**config.mk**
```make
export PLATFORM = ihp-sg13g2
export DESIGN_NAME = toggle_sequencer
export DESIGN_NICKNAME = d
export VERILOG_FILES = /design/src/rtl/toggle_sequencer.sv
export SDC_FILE = /design/constraint.sdc
export NUM_CORES = 1
export LEC_CHECK = 0
export BUFFER_PORTS_ARGS = -buffer_cell sg13g2_buf_4
export CORE_ASPECT_RATIO = 0.9
export CORE_MARGIN = 20
export CORE_UTILIZATION = 25
export DETAILED_ROUTE_END_ITERATION = 10
export GPL_TIMING_DRIVEN = 0
export PLACE_DENSITY = 0.45
export SYNTH_ARGS = -nofsm -noshare
export SYNTH_HDL_FRONTEND = slang
export SYNTH_SLANG_ARGS = --single-unit
```
**constraint.sdc**
```tcl
create_clock -name clk -period 1.5 [get_ports clk]
set_input_delay 0.15 -clock clk [delete_from_list [all_inputs] [get_ports clk]]
set_output_delay 0.15 -clock clk [all_outputs]
set_load 0.05 [all_outputs]
```
**src/rtl/toggle_sequencer.sv**
```systemverilog
// toggle_sequencer
//   Command-driven controller for a WIDTH-bit register built from T stages.
//   Each accepted command produces a toggle vector over one or more EXEC cycles.
//   The register only ever updates as q <= q ^ t_vec.
//
//   state | meaning
//   ------+--------------------------------------------------------------
//   IDLE  | waiting for a command, cmd_ready high
//   EXEC  | applying t_vec, one step per cycle, remaining-step counter runs down
//   DONE  | one-cycle completion pulse, wrapped valid
//
// Ports
//   clk        single clock, rising edge
//   rst        synchronous active-high reset
//   cmd_valid  command present
//   cmd_ready  high in IDLE; accept = cmd_valid & cmd_ready at an edge
//   cmd_op     00 TOGGLE, 01 COUNT_UP, 10 COUNT_DOWN, 11 CLEAR
//   cmd_arg    toggle mask (TOGGLE) or step count (COUNT_*); ignored for CLEAR
//   q / qbar   T-stage register and its inverse
//   t_vec      toggle vector applied at the next edge (0 outside EXEC)
//   busy       high in EXEC and DONE
//   done       high exactly in DONE
//   wrapped    high with done if any count step wrapped during the command
module toggle_sequencer #(
  parameter int WIDTH = 8
) (
  input  logic             clk,
  input  logic             rst,
  input  logic             cmd_valid,
  output logic             cmd_ready,
  input  logic [1:0]       cmd_op,
  input  logic [WIDTH-1:0] cmd_arg,
  output logic [WIDTH-1:0] q,
  output logic [WIDTH-1:0] qbar,
  output logic [WIDTH-1:0] t_vec,
  output logic             busy,
  output logic             done,
  output logic             wrapped
);

  localparam logic [1:0] OP_TOGGLE = 2'b00;
  localparam logic [1:0] OP_UP     = 2'b01;
  localparam logic [1:0] OP_DOWN   = 2'b10;
  localparam logic [1:0] OP_CLEAR  = 2'b11;

  typedef enum logic [1:0] {
    IDLE = 2'b00,
    EXEC = 2'b01,
    DONE = 2'b10
  } state_t;

  state_t           state, state_nxt;
  logic [WIDTH-1:0] q_r;
  logic [1:0]       op_r;
  logic [WIDTH-1:0] mask_r;
  logic [WIDTH-1:0] cnt_r;
  logic             wrap_r;

  logic             accept;
  logic             cmd_is_count;
  logic             step_wraps;
  logic [WIDTH-1:0] up_t;
  logic [WIDTH-1:0] dn_t;
  logic [WIDTH-1:0] t_vec_c;
  logic [WIDTH-1:0] low_mask;

  assign accept       = cmd_valid && (state == IDLE);
  assign cmd_is_count = (cmd_op == OP_UP) || (cmd_op == OP_DOWN);

  // Carry/borrow chains written as independent prefix reductions so no
  // bit of the chain depends on another bit of the same vector.
  always_comb begin
    up_t     = '0;
    dn_t     = '0;
    low_mask = '0;
    for (int i = 0; i < WIDTH; i++) begin
      low_mask = (WIDTH'(1) << i) - WIDTH'(1);
      up_t[i]  = &(q_r | ~low_mask);
      dn_t[i]  = &(~q_r | ~low_mask);
    end
  end

  always_comb begin
    t_vec_c    = '0;
    step_wraps = 1'b0;
    if (state == EXEC) begin
      case (op_r)
        OP_TOGGLE: t_vec_c = mask_r;
        OP_UP: begin
          t_vec_c    = up_t;
          step_wraps = &q_r;
        end
        OP_DOWN: begin
          t_vec_c    = dn_t;
          step_wraps = (q_r == '0);
        end
        default:   t_vec_c = q_r;
      endcase
    end
  end

  always_comb begin
    state_nxt = state;
    case (state)
      IDLE: begin
        if (cmd_valid) begin
          if (cmd_is_count && (cmd_arg == '0)) state_nxt = DONE;
          else                                 state_nxt = EXEC;
        end
      end
      EXEC: begin
        if (cnt_r == WIDTH'(1)) state_nxt = DONE;
      end
      DONE:    state_nxt = IDLE;
      default: state_nxt = IDLE;
    endcase
  end

  always_ff @(posedge clk) begin
    if (rst) begin
      state  <= IDLE;
      q_r    <= '0;
      op_r   <= OP_TOGGLE;
      mask_r <= '0;
      cnt_r  <= '0;
      wrap_r <= 1'b0;
    end else begin
      state <= state_nxt;
      q_r   <= q_r ^ t_vec_c;
      if (accept) begin
        op_r   <= cmd_op;
        mask_r <= cmd_arg;
        // TOGGLE and CLEAR are single-step commands.
        cnt_r  <= cmd_is_count ? cmd_arg : WIDTH'(1);
        wrap_r <= 1'b0;
      end else if (state == EXEC) begin
        cnt_r <= cnt_r - WIDTH'(1);
        if (step_wraps) wrap_r <= 1'b1;
      end
    end
  end

  assign q         = q_r;
  assign qbar      = ~q_r;
  assign t_vec     = t_vec_c;
  assign cmd_ready = (state == IDLE);
  assign busy      = (state != IDLE);
  assign done      = (state == DONE);
  assign wrapped   = (state == DONE) && wrap_r;

endmodule

```
==> results.md, run 1 <==
* Htree depth at 3
* Final Critical Period at roughly 1.5 ns
* Routed len/inst at around 24 um
* Wirelength, routed at 8710 um
* Die ar. at approximately 0.024 mm^2
* Worst setup EP type: flop
* Grt ovf at 0
* Worst hold path class: in2reg
* Most common cell after layout, fill and taps aside: buf_4
* Placer congestion estimate at 0.520
* Mapped Cells at about 240
* Iteration count of the initial detailed-routing pass at 4
* IO Port Bufs at 39
* Die span in x at approximately 160 um
* Pin count of the biggest net entering global routing at 9
* CTS clock-pin slew for the worst setup and hold paths at approximately 0.040 ns
* Max layer used: Metal4
* Nets at between 300 and 400
* Max Freq at 688 MHz
* DR WL Metal3 at ~4200 um
* Library cells used by synthesis at 32
* Netlist Area Pre-Place at 0.00336 mm^2
* Clock sink count at 29
* Synth-to-layout area growth at 38.9%
* Setup Viol. Count Final at 0
* Finished Cell Area at ~0.0047 mm^2
* WHS at slightly above 0.1 ns
* Startpoint Class: flop
* Tcrit/Tclk final at 97.0%
* Register bit count reported by yosys at 29
* IO Pins at 41
* Max Root-Sink Buffers at 2
* Routed length on Metal2 at between 4000 and 5000 um
* Tot GR Track Use at roughly 5.0%
* DPL Wire Length at between 6000 and 7000 um
* Max-fanout violation count at 0
* Tap cells at 0
* RSZ-0062 raised after global routing: true
* Share of layout cells above drive strength 1 at a little under a quarter
* Fin util at a little over a third
* Row cnt at 28
* Vias/cell at 5.58
* Peak VDD IR at 0.00355 V
* Core ar. at about 0.013 mm^2
* Placed inst area at ~0.0042 mm^2
* CTS tree: built
* Slew HR at about nine tenths
* N_diodes at 0
* Vias in the first global route at between 2000 and 2500
* Status: completed
* Leak Pwr at roughly 530 nW
* Worst-margin pin slew at around 0.29 ns
* Seq/Total Area, Yosys at 42.3%
* Commonest non-fill, non-tap cells in the layout: 48 x buf_4, 40 x buf_1, 30 x nor2_1, 30 x nand2_1, 29 x tiehi
* Die Span Y at between 150 and 200 um
* TritonCTS buffer count at 9
* Final ANT Viol Nets at 0
* Maxcap violations at 0
* DR WL Metal4 at approximately 130 um
* Synthesized area per cell at between 10 and 15 um^2
* Pwr/cell area at 491 mW/mm^2
* Initial antenna violation count at 0
* Worst-Skew Late Latency at roughly 0.23 ns
* 1st-iter DRT viols at ~120
* Warnings from Yosys at 1
* Via Count at approximately 2000
* Initial core utilization at approximately a quarter
* Final hold vios at 0
* Max Fanout on Critical Path at 4
* # DRC at 0
* Hold_buf cts at 0
* Setup CP Type: reg2reg
* Worst Path Arrival at approximately 1.6 ns
* Root Driver: buf_4
* Final Skew at approximately 0.0076 ns
* Worst endpoint required time at 1.60 ns
* First-pass GRT wire length at approximately 13000 um
* Final Max Slew Viols at 0
stage by stage:
stage                     setup WS (ns)  total power [W]  TNS (ns)  cells
after floorplan                 0.00586          0.00161         0    269
after global placement            0.212          0.00182         0    308
final                            0.0455          0.00229         0    357
after global routing            -0.0286          0.00241   -0.0286    357
after CTS                       0.00120          0.00228         0    343
after detailed placement         0.0441          0.00183         0    320
cell usage after synthesis:
| cell type | number | share of area [%] |
|---|---|---|
| or2_1 | 5 | 1.3 |
| nand3_1 | 10 | 2.7 |
| nand3b_1 | 1 | 0.38 |
| xnor2_1 | 2 | 0.86 |
| and4_1 | 1 | 0.43 |
| nand2b_1 | 4 | 1.1 |
| nor2_1 | 33 | 7.1 |
| a21o_1 | 4 | 1.5 |
| nor2b_1 | 7 | 1.9 |
| nand2_1 | 31 | 6.7 |
| a21oi_1 | 24 | 6.5 |
| xor2_1 | 1 | 0.43 |
| nor4_1 | 3 | 0.97 |
| nor3_2 | 2 | 0.97 |
| buf_1 | 7 | 1.5 |
| nand4_1 | 3 | 0.97 |
| tiehi | 1 | 0.22 |
| or3_1 | 1 | 0.38 |
| dfrbpq_1 | 29 | 42 |
| buf_2 | 7 | 1.9 |
| or4_1 | 4 | 1.7 |
| mux4_1 | 1 | 1.1 |
| mux2_1 | 2 | 1.1 |
| and2_1 | 7 | 1.9 |
| nor3_1 | 8 | 2.2 |
| inv_2 | 1 | 0.22 |
| o21ai_1 | 14 | 3.8 |
| and3_1 | 3 | 1.1 |
| inv_1 | 12 | 1.9 |
| a221oi_1 | 3 | 1.3 |
| a22oi_1 | 9 | 2.9 |
| nor4_2 | 1 | 0.65 |
registers in the layout, summed over array words and instances, names as in the netlist:
name and count:
cnt_r 8, mask_r 8, q 8, op_r 2, state 2, wrap_r 1
path summary, 6_finish.rpt:
kind,startpoint,end,slack (ns),depth (start not counted)
setup / recovery,op_r[0]$_SDFFE_PP0P_,wrap_r$_SDFFE_PP0P_,0.05,12
hold / removal,cmd_arg[5],mask_r[5]$_SDFFE_PP0P_,0.10,3
setup reg to reg,op_r[0]$_SDFFE_PP0P_,wrap_r$_SDFFE_PP0P_,0.05,12
hold reg to reg,cnt_r[7]$_SDFFE_PP0P_,cnt_r[7]$_SDFFE_PP0P_,0.29,2
critical path: stages, from the launching register on:
cell and delay (ns):
dfrbpq_2 0.21, nand3b_1 0.13, nor4_2 0.21, buf_1 0.12, buf_1 0.07, buf_1 0.08
buf_1 0.06, buf_1 0.07, buf_1 0.07, buf_1 0.06, and4_1 0.15, nor3_1 0.04
nor2b_1 0.05
power breakdown:
part	switching [W]	internal, W
sequential	0.0000610	0.00116
clock	0.000212	0.000225
combinational	0.000383	0.000250
final cells by class:
class | instances | area [um^2]
tie | 29 | 210
fill | 886 | 8230
clock inverter | 3 | 16.3
sequential | 29 | 1440
clock buffer | 9 | 131
multi-input combinational | 184 | 1790
timing repair buffer | 76 | 885
buffer | 14 | 129
inverter | 13 | 76.2
cell families after synthesis:
logic type	count (synthesis)	share of synthesized area (%)
simple gates	124	32.5
compound gates	54	16.0
flops	29	42.3
buf+inv	27	5.56
xor+xnor	3	1.30
mux	3	2.21
other cells	1	0.216
layer usage:
| metal | track usage (%) | up-vias |
|---|---|---|
| Metal4 | 0 | 0 |
| Metal3 | 8.78 | 24 |
| Metal5 | 0 | - |
| Metal1 | - | 1055 |
| Metal2 | 11.7 | 913 |
what timing repair did:
item,in CTS,in global routing
hold endpoints to repair,0,0
resized for setup,8,21
setup buffers,11,14
pin swaps,4,5
gates cloned,0,0
setup endpoints to repair,6,7
Note: power is estimated with default switching activity, not from simulation.
==> inputs of run 2 (changes only) <==
--- a/config.mk
+++ b/config.mk
@@ -7,10 +7,11 @@
 export LEC_CHECK = 0
 export BUFFER_PORTS_ARGS = -buffer_cell sg13g2_buf_4
 export CORE_ASPECT_RATIO = 0.9
-export CORE_MARGIN = 20
+export CORE_MARGIN = 30
 export CORE_UTILIZATION = 25
 export DETAILED_ROUTE_END_ITERATION = 10
 export GPL_TIMING_DRIVEN = 0
+export MAX_ROUTING_LAYER = Metal4
 export PLACE_DENSITY = 0.45
 export SYNTH_ARGS = -nofsm -noshare
 export SYNTH_HDL_FRONTEND = slang
==> results.md, run 2 (synthesis gave the netlist of run 1 again) <==
* First-pass GRT wire length at 13500 um
* Setup CP Type: reg2out
* Final ANT Viol Nets at 0
* Via Count at roughly 1900
* TritonCTS buffer count at 9
* Maxcap violations at 0
* Vias in the first global route at a little over 2000
* IO Port Bufs at 39
* Final worst setup slack at roughly 0.13 ns
* Grt ovf at 0
* 1st-iter DRT viols at around 100
* Core ar. at 0.0134 mm^2
* FF/Latch Area at about 0.0014 mm^2
* Nets at between 300 and 400
* Pwr/cell area at around 500 mW/mm^2
* Tap cells at 0
* Startpoint Class: flop
* Worst endpoint required time at approximately 1.4 ns
* Worst-margin pin slew at roughly 0.26 ns
* Footprint of the multi-input gates at around 0.0018 mm^2
* Htree depth at 3
* Worst-Skew Late Latency at between 0.2 and 0.25 ns
* N_diodes at 0
* Max Root-Sink Buffers at 2
* Root Driver: buf_4
* Hold_buf cts at 0
* IO Pins at 41
* CTS tree: built
* Final Critical Period at about 1.4 ns
* Die Span Y at around 170 um
* Fillers at 926
* Final Skew at a little over 0.003 ns
* Final Max Slew Viols at 0
* Placer congestion estimate at between 0.6 and 0.7
* Finished Cell Area at around 0.0045 mm^2
* Top Registers: cnt_r x8, mask_r x8, q x8
* Tot GR Track Use at between 5 and 6%
* DP Worst Slack at 0.108 ns
* Synth-to-layout area growth at 34.4%
* Initial antenna violation count at 0
* Setup Viol. Count Final at 0
* # DRC at 0
* Worst Path Arrival at 1.22 ns
* Final hold vios at 0
* Leak Pwr at 567 nW
* Placed inst area at 0.00423 mm^2
* Tcrit/Tclk final at 91.5%
* Max Fanout on Critical Path at 8
* Initial core utilization at about a quarter
* Max-fanout violation count at 0
* DPL Wire Length at 7130 um
* Commonest non-fill, non-tap cells in the layout: 48 x buf_4, 30 x nor2_1, 30 x nand2_1
* Worst setup EP type: output pin
* Share of layout cells above drive strength 1 at 23.6%
* Die span in x at approximately 180 um
* Row cnt at 29
* Pin count of the biggest net entering global routing at 9
* Max Freq at about 730 MHz
* Routed len/inst at 26.1 um
* Die ar. at slightly above 0.03 mm^2
* Wirelength, routed at 8850 um
* Worst hold path class: in2reg
* CTS clock-pin slew for the worst setup and hold paths at about 0.040 ns
* Status: completed
* Clock sink count at 29
* Peak VDD IR at 0.00457 V
* Slew HR at about nine tenths
* Vias/cell at between 5 and 6
* Iteration count of the initial detailed-routing pass at 4
* Most common cell after layout, fill and taps aside: buf_4
* RSZ-0062 raised after global routing: true
[run 2: cell types whose count changed in the layout (fill, tap and decap cells not counted)]
cell      before  now
dfrbpq_2       9    6
buf_2          7    8
buf_1         40   22
buf_8          4    3
dfrbpq_1      20   23
[run 2: final timing paths]
path	to	cells past startpoint	slack, ns	startpoint
worst max-delay path	t_vec[5]	6	0.13	op_r[0]$_SDFFE_PP0P_
worst max register to register	q[7]$_SDFF_PP0_	10	0.20	op_r[0]$_SDFFE_PP0P_
worst min register to register	cnt_r[7]$_SDFFE_PP0P_	2	0.30	cnt_r[7]$_SDFFE_PP0P_
worst min-delay path	op_r[1]$_SDFFE_PP0P_	3	0.10	cmd_op[1]
[run 2: report_power, final]
part | total (W) | internal (W) | switching [W]
combinational | 0.000620 | 0.000241 | 0.000379
clock | 0.000432 | 0.000225 | 0.000207
sequential | 0.00122 | 0.00116 | 0.0000636
total | 0.00228 | 0.00163 | 0.000649
[run 2: layer usage]
metal   global-route usage [%]  wire (um)  up-vias  share of wire, %
Metal1                       -          -     1023                 -
Metal2                    8.64       4450      859                50
Metal3                    7.17       4320       19                49
Metal4                       0         79        0              0.89
Metal5                       -          0        -                 0
[run 2: per-stage QoR]
| stage | std cells | utilization [%] | TNS (ns) | hold slack (ns) | total power [W] |
|---|---|---|---|---|---|
| detailed placement | 320 | 31.6 | 0 | 0.287 | 0.00184 |
| CTS | 336 | 33.0 | 0 | 0.0876 | 0.00228 |
| floorplan | 269 | - | 0 | 0.256 | 0.00161 |
| global route | 339 | 33.8 | -0.000227 | 0.0936 | 0.00240 |
| global placement | 308 | 31.0 | 0 | 0.285 | 0.00182 |
| finish | 339 | 33.8 | 0 | 0.104 | 0.00228 |
[run 2: layout make-up]
cell class                      count  share of cell area [%]
Multi-Input combinational cell    184                    39.5
Sequential cell                    29                    31.7
Timing Repair Buffer               58                    16.7
Tie cell                           29                    4.66
Clock buffer                        9                    2.89
Buffer                             14                    2.53
Inverter                           13                    1.69
Clock inverter                      3                   0.361
[run 2: critical path, stage by stage (launching register included)]
cell and delay (ns):
dfrbpq_1 0.21, buf_2 0.10, buf_4 0.12, nor2_2 0.07, a221oi_1 0.26, a21oi_2 0.13, buf_8 0.11
[run 2: repair_timing]
action / in CTS / in global routing
setup endpoints to repair: 5 / 6
gates cloned: 0 / 0
resized for setup: 6 / 19
setup buffers: 4 / 3
pin swaps: 4 / 3
==> inputs of run 3 (changes only) <==
--- a/config.mk
+++ b/config.mk
@@ -6,13 +6,15 @@
 export NUM_CORES = 1
 export LEC_CHECK = 0
 export BUFFER_PORTS_ARGS = -buffer_cell sg13g2_buf_4
+export CELL_PAD_IN_SITES_DETAIL_PLACEMENT = 0
+export CELL_PAD_IN_SITES_GLOBAL_PLACEMENT = 2
 export CORE_ASPECT_RATIO = 0.9
 export CORE_MARGIN = 30
 export CORE_UTILIZATION = 25
 export DETAILED_ROUTE_END_ITERATION = 10
 export GPL_TIMING_DRIVEN = 0
 export MAX_ROUTING_LAYER = Metal4
-export PLACE_DENSITY = 0.45
+export PLACE_DENSITY = 0.64
 export SYNTH_ARGS = -nofsm -noshare
 export SYNTH_HDL_FRONTEND = slang
 export SYNTH_SLANG_ARGS = --single-unit
==> results.md, run 3 (synthesis gave the netlist of run 1 again) <==
* Worst-Skew Late Latency at approximately 0.23 ns
* Synth-to-layout area growth at 38.2%
* Vias/cell at about 5.6
* CTS tree: built
* Routed len/inst at 26.8 um
* Clock power frac at between 10% and 20%
* Wirelength, routed at approximately 9600 um
* Final ANT Viol Nets at 0
* Root Driver: buf_4
* RSZ-0062 raised after global routing: true
* Htree depth at 3
* Setup TNS at 0 ns
* Flop2flop setup slack at between 0.01 and 0.015 ns
* Max Freq at about 670 MHz
* CTS clock-pin slew for the worst setup and hold paths at 0.04 ns
* Critical path's largest stage delay at between 0.2 and 0.25 ns
* Iteration count of the initial detailed-routing pass at 4
* Final worst setup slack at approximately 0.013 ns
* Final Critical Period at roughly 1.5 ns
* Core ar. at ~0.013 mm^2
* Row cnt at 29
* Final Skew at between 0.007 and 0.008 ns
* Final Max Slew Viols at 0
* Worst endpoint required time at 1.61 ns
* Slew HR at around 90%
* First-pass GRT wire length at 14500 um
* Sw power at 0.000670 W
* Pwr/cell area at between 400 and 500 mW/mm^2
* IO Pins at between 40 and 50
* Initial antenna violation count at 0
* Nets at roughly 370
* Startpoint Class: flop
* Initial core utilization at roughly a quarter
* Peak VDD IR at 0.00384 V
* Via Count at about 2000
* Worst r2r src: q[2]$_SDFF_PP0_
* Tcrit/Tclk final at between 90% and 100%
* Die span in x at about 180 um
* Finished Cell Area at about 0.0046 mm^2
* Total power at between 0.002 and 0.0025 W
* Final hold vios at 0
* Reg-to-reg endpoint: wrap_r$_SDFFE_PP0P_
* Combinational share of power at 27.8%
* TritonCTS buffer count at 9
* Crit-path leading delay family: simple AND/OR/NAND/NOR gates
* Top Registers: cnt_r x8, mask_r x8, q x8
* Leak Pwr at 557 nW
* Max-fanout violation count at 0
* # DRC at 0
* Worst setup EP type: flop
* Pin count of the biggest net entering global routing at 9
* N_diodes at 0
* Hold wc startpoint: cmd_arg[6]
* Placer congestion estimate at ~0.62
* CP max stage cell: nor4_2
* FF/Latch Area at 0.00143 mm^2
* Vias in the first global route at 2128
* IO Port Bufs at 39
* Max Fanout on Critical Path at 4
* Worst hold path depth at 3
* Die Span Y at between 150 and 200 um
* CP Depth at 12
* Setup Viol. Count Final at 0
* Worst-margin pin slew at approximately 0.25 ns
* Cells on worst reg2reg path at 12
* Maxcap violations at 0
* DP Worst Slack at about 0.074 ns
* Worst hold path class: in2reg
* Placed inst area at between 0.004 and 0.005 mm^2
* Fillers at roughly 940
* Die ar. at 0.0310 mm^2
* Max Root-Sink Buffers at 2
* Hold EP: mask_r[6]$_SDFFE_PP0P_
* Footprint of the multi-input gates at 0.00178 mm^2
* Worst path cell trace: nand3b_1, nor4_2, buf_1, buf_1, buf_1, buf_1, buf_1, buf_1, buf_1, and4_1, nor3_1, nor2b_1
* DPL Wire Length at 7400 um
* 1st-iter DRT viols at 94
* Grt ovf at 0
* Most common cell after layout, fill and taps aside: buf_4
* Tap cells at 0
* Crit path top cell by count: buf_1
* Flop pwr share at between 50% and 60%
* Setup CP Type: reg2reg
* Share of layout cells above drive strength 1 at 22.4%
* Inst Count DP at 320
* Tot GR Track Use at about 6.0%
* Worst Path Arrival at ~1.6 ns
* Hold_buf cts at 0
* P_int at 0.00164 W
* Worst path bufs/invs at 7
* Clock sink count at 29
* Final cell count without fillers at 357
* Status: completed
* Commonest non-fill, non-tap cells in the layout: 45 x buf_4, 40 x buf_1, 30 x nor2_1, 30 x nand2_1, 29 x tiehi
* Switching share of total power at between 20 and 30%
==> run 3: cell count changes in the layout (fill, tap and decap cells not counted) <==
cell      previous run  this run
nand2b_1             3         4
dfrbpq_1            23        22
nand2b_2             1         0
buf_8                3         4
buf_1               22        40
buf_4               48        45
dfrbpq_2             6         7
buf_2                8        10
==> run 3: power by group through the flow <==
stage                     Combinational (W)  Sequential, W  Clock [W]
after detailed placement           0.000609        0.00123          0
after floorplan                    0.000355        0.00125          0
after CTS                          0.000617        0.00122   0.000464
final                              0.000640        0.00122   0.000445
after global routing               0.000702        0.00123   0.000502
after global placement             0.000599        0.00123          0
==> run 3: cell type report <==
class / instances / share of cell area (%)
flip-flops and latches: 29 / 30.9
clock buffers: 9 / 2.81
plain buffers: 14 / 2.46
multi-input cells: 184 / 38.3
inverters: 13 / 1.64
tie cells: 29 / 4.53
repair buffers: 76 / 19.0
clock inverters: 3 / 0.352
==> run 3: worst max-delay path by stage <==
stage | from | to | slack [ns]
after global routing | op_r[1]$_SDFFE_PP0P_ | wrap_r$_SDFFE_PP0P_ | -0.06
after detailed placement | rst | cnt_r[5]$_SDFFE_PP0P_ | 0.07
after floorplan | q[3]$_SDFF_PP0_ | t_vec[5] | 0.006
final | q[2]$_SDFF_PP0_ | wrap_r$_SDFFE_PP0P_ | 0.01
after global placement | q[0]$_SDFF_PP0_ | t_vec[6] | 0.22
after CTS | op_r[0]$_SDFFE_PP0P_ | t_vec[7] | 0.02
==> run 3: per-stage QoR <==
stage	util [%]	hold slack, ns
6_report	34.8	0.101
5_1_grt	34.8	0.0828
4_1_cts	33.4	0.0880
3_5_place_dp	31.6	0.290
3_3_place_gp	31.0	0.286
2_1_floorplan	-	0.256
==> run 3: metal layers <==
metal	up-vias	wire [um]	track usage, %
Metal1	1062	-	-
Metal2	905	4760	9.82
Metal3	40	4560	7.51
Metal4	0	258	0.0577
Metal5	-	0	-
==> run 3: worst min-delay path, stage by stage <==
cell and delay, ns:
buf_4 0.06, nand2_1 0.03, a21oi_1 0.05
==> run 3: what timing repair did <==
action                                 in CTS  in global routing
setup endpoints to repair                   5                  7
gates cloned                                0                  0
gates resized for setup                     8                 16
setup buffers                              10                 15
pin swaps                                   3                  4
endpoints found under the hold margin       0                  0
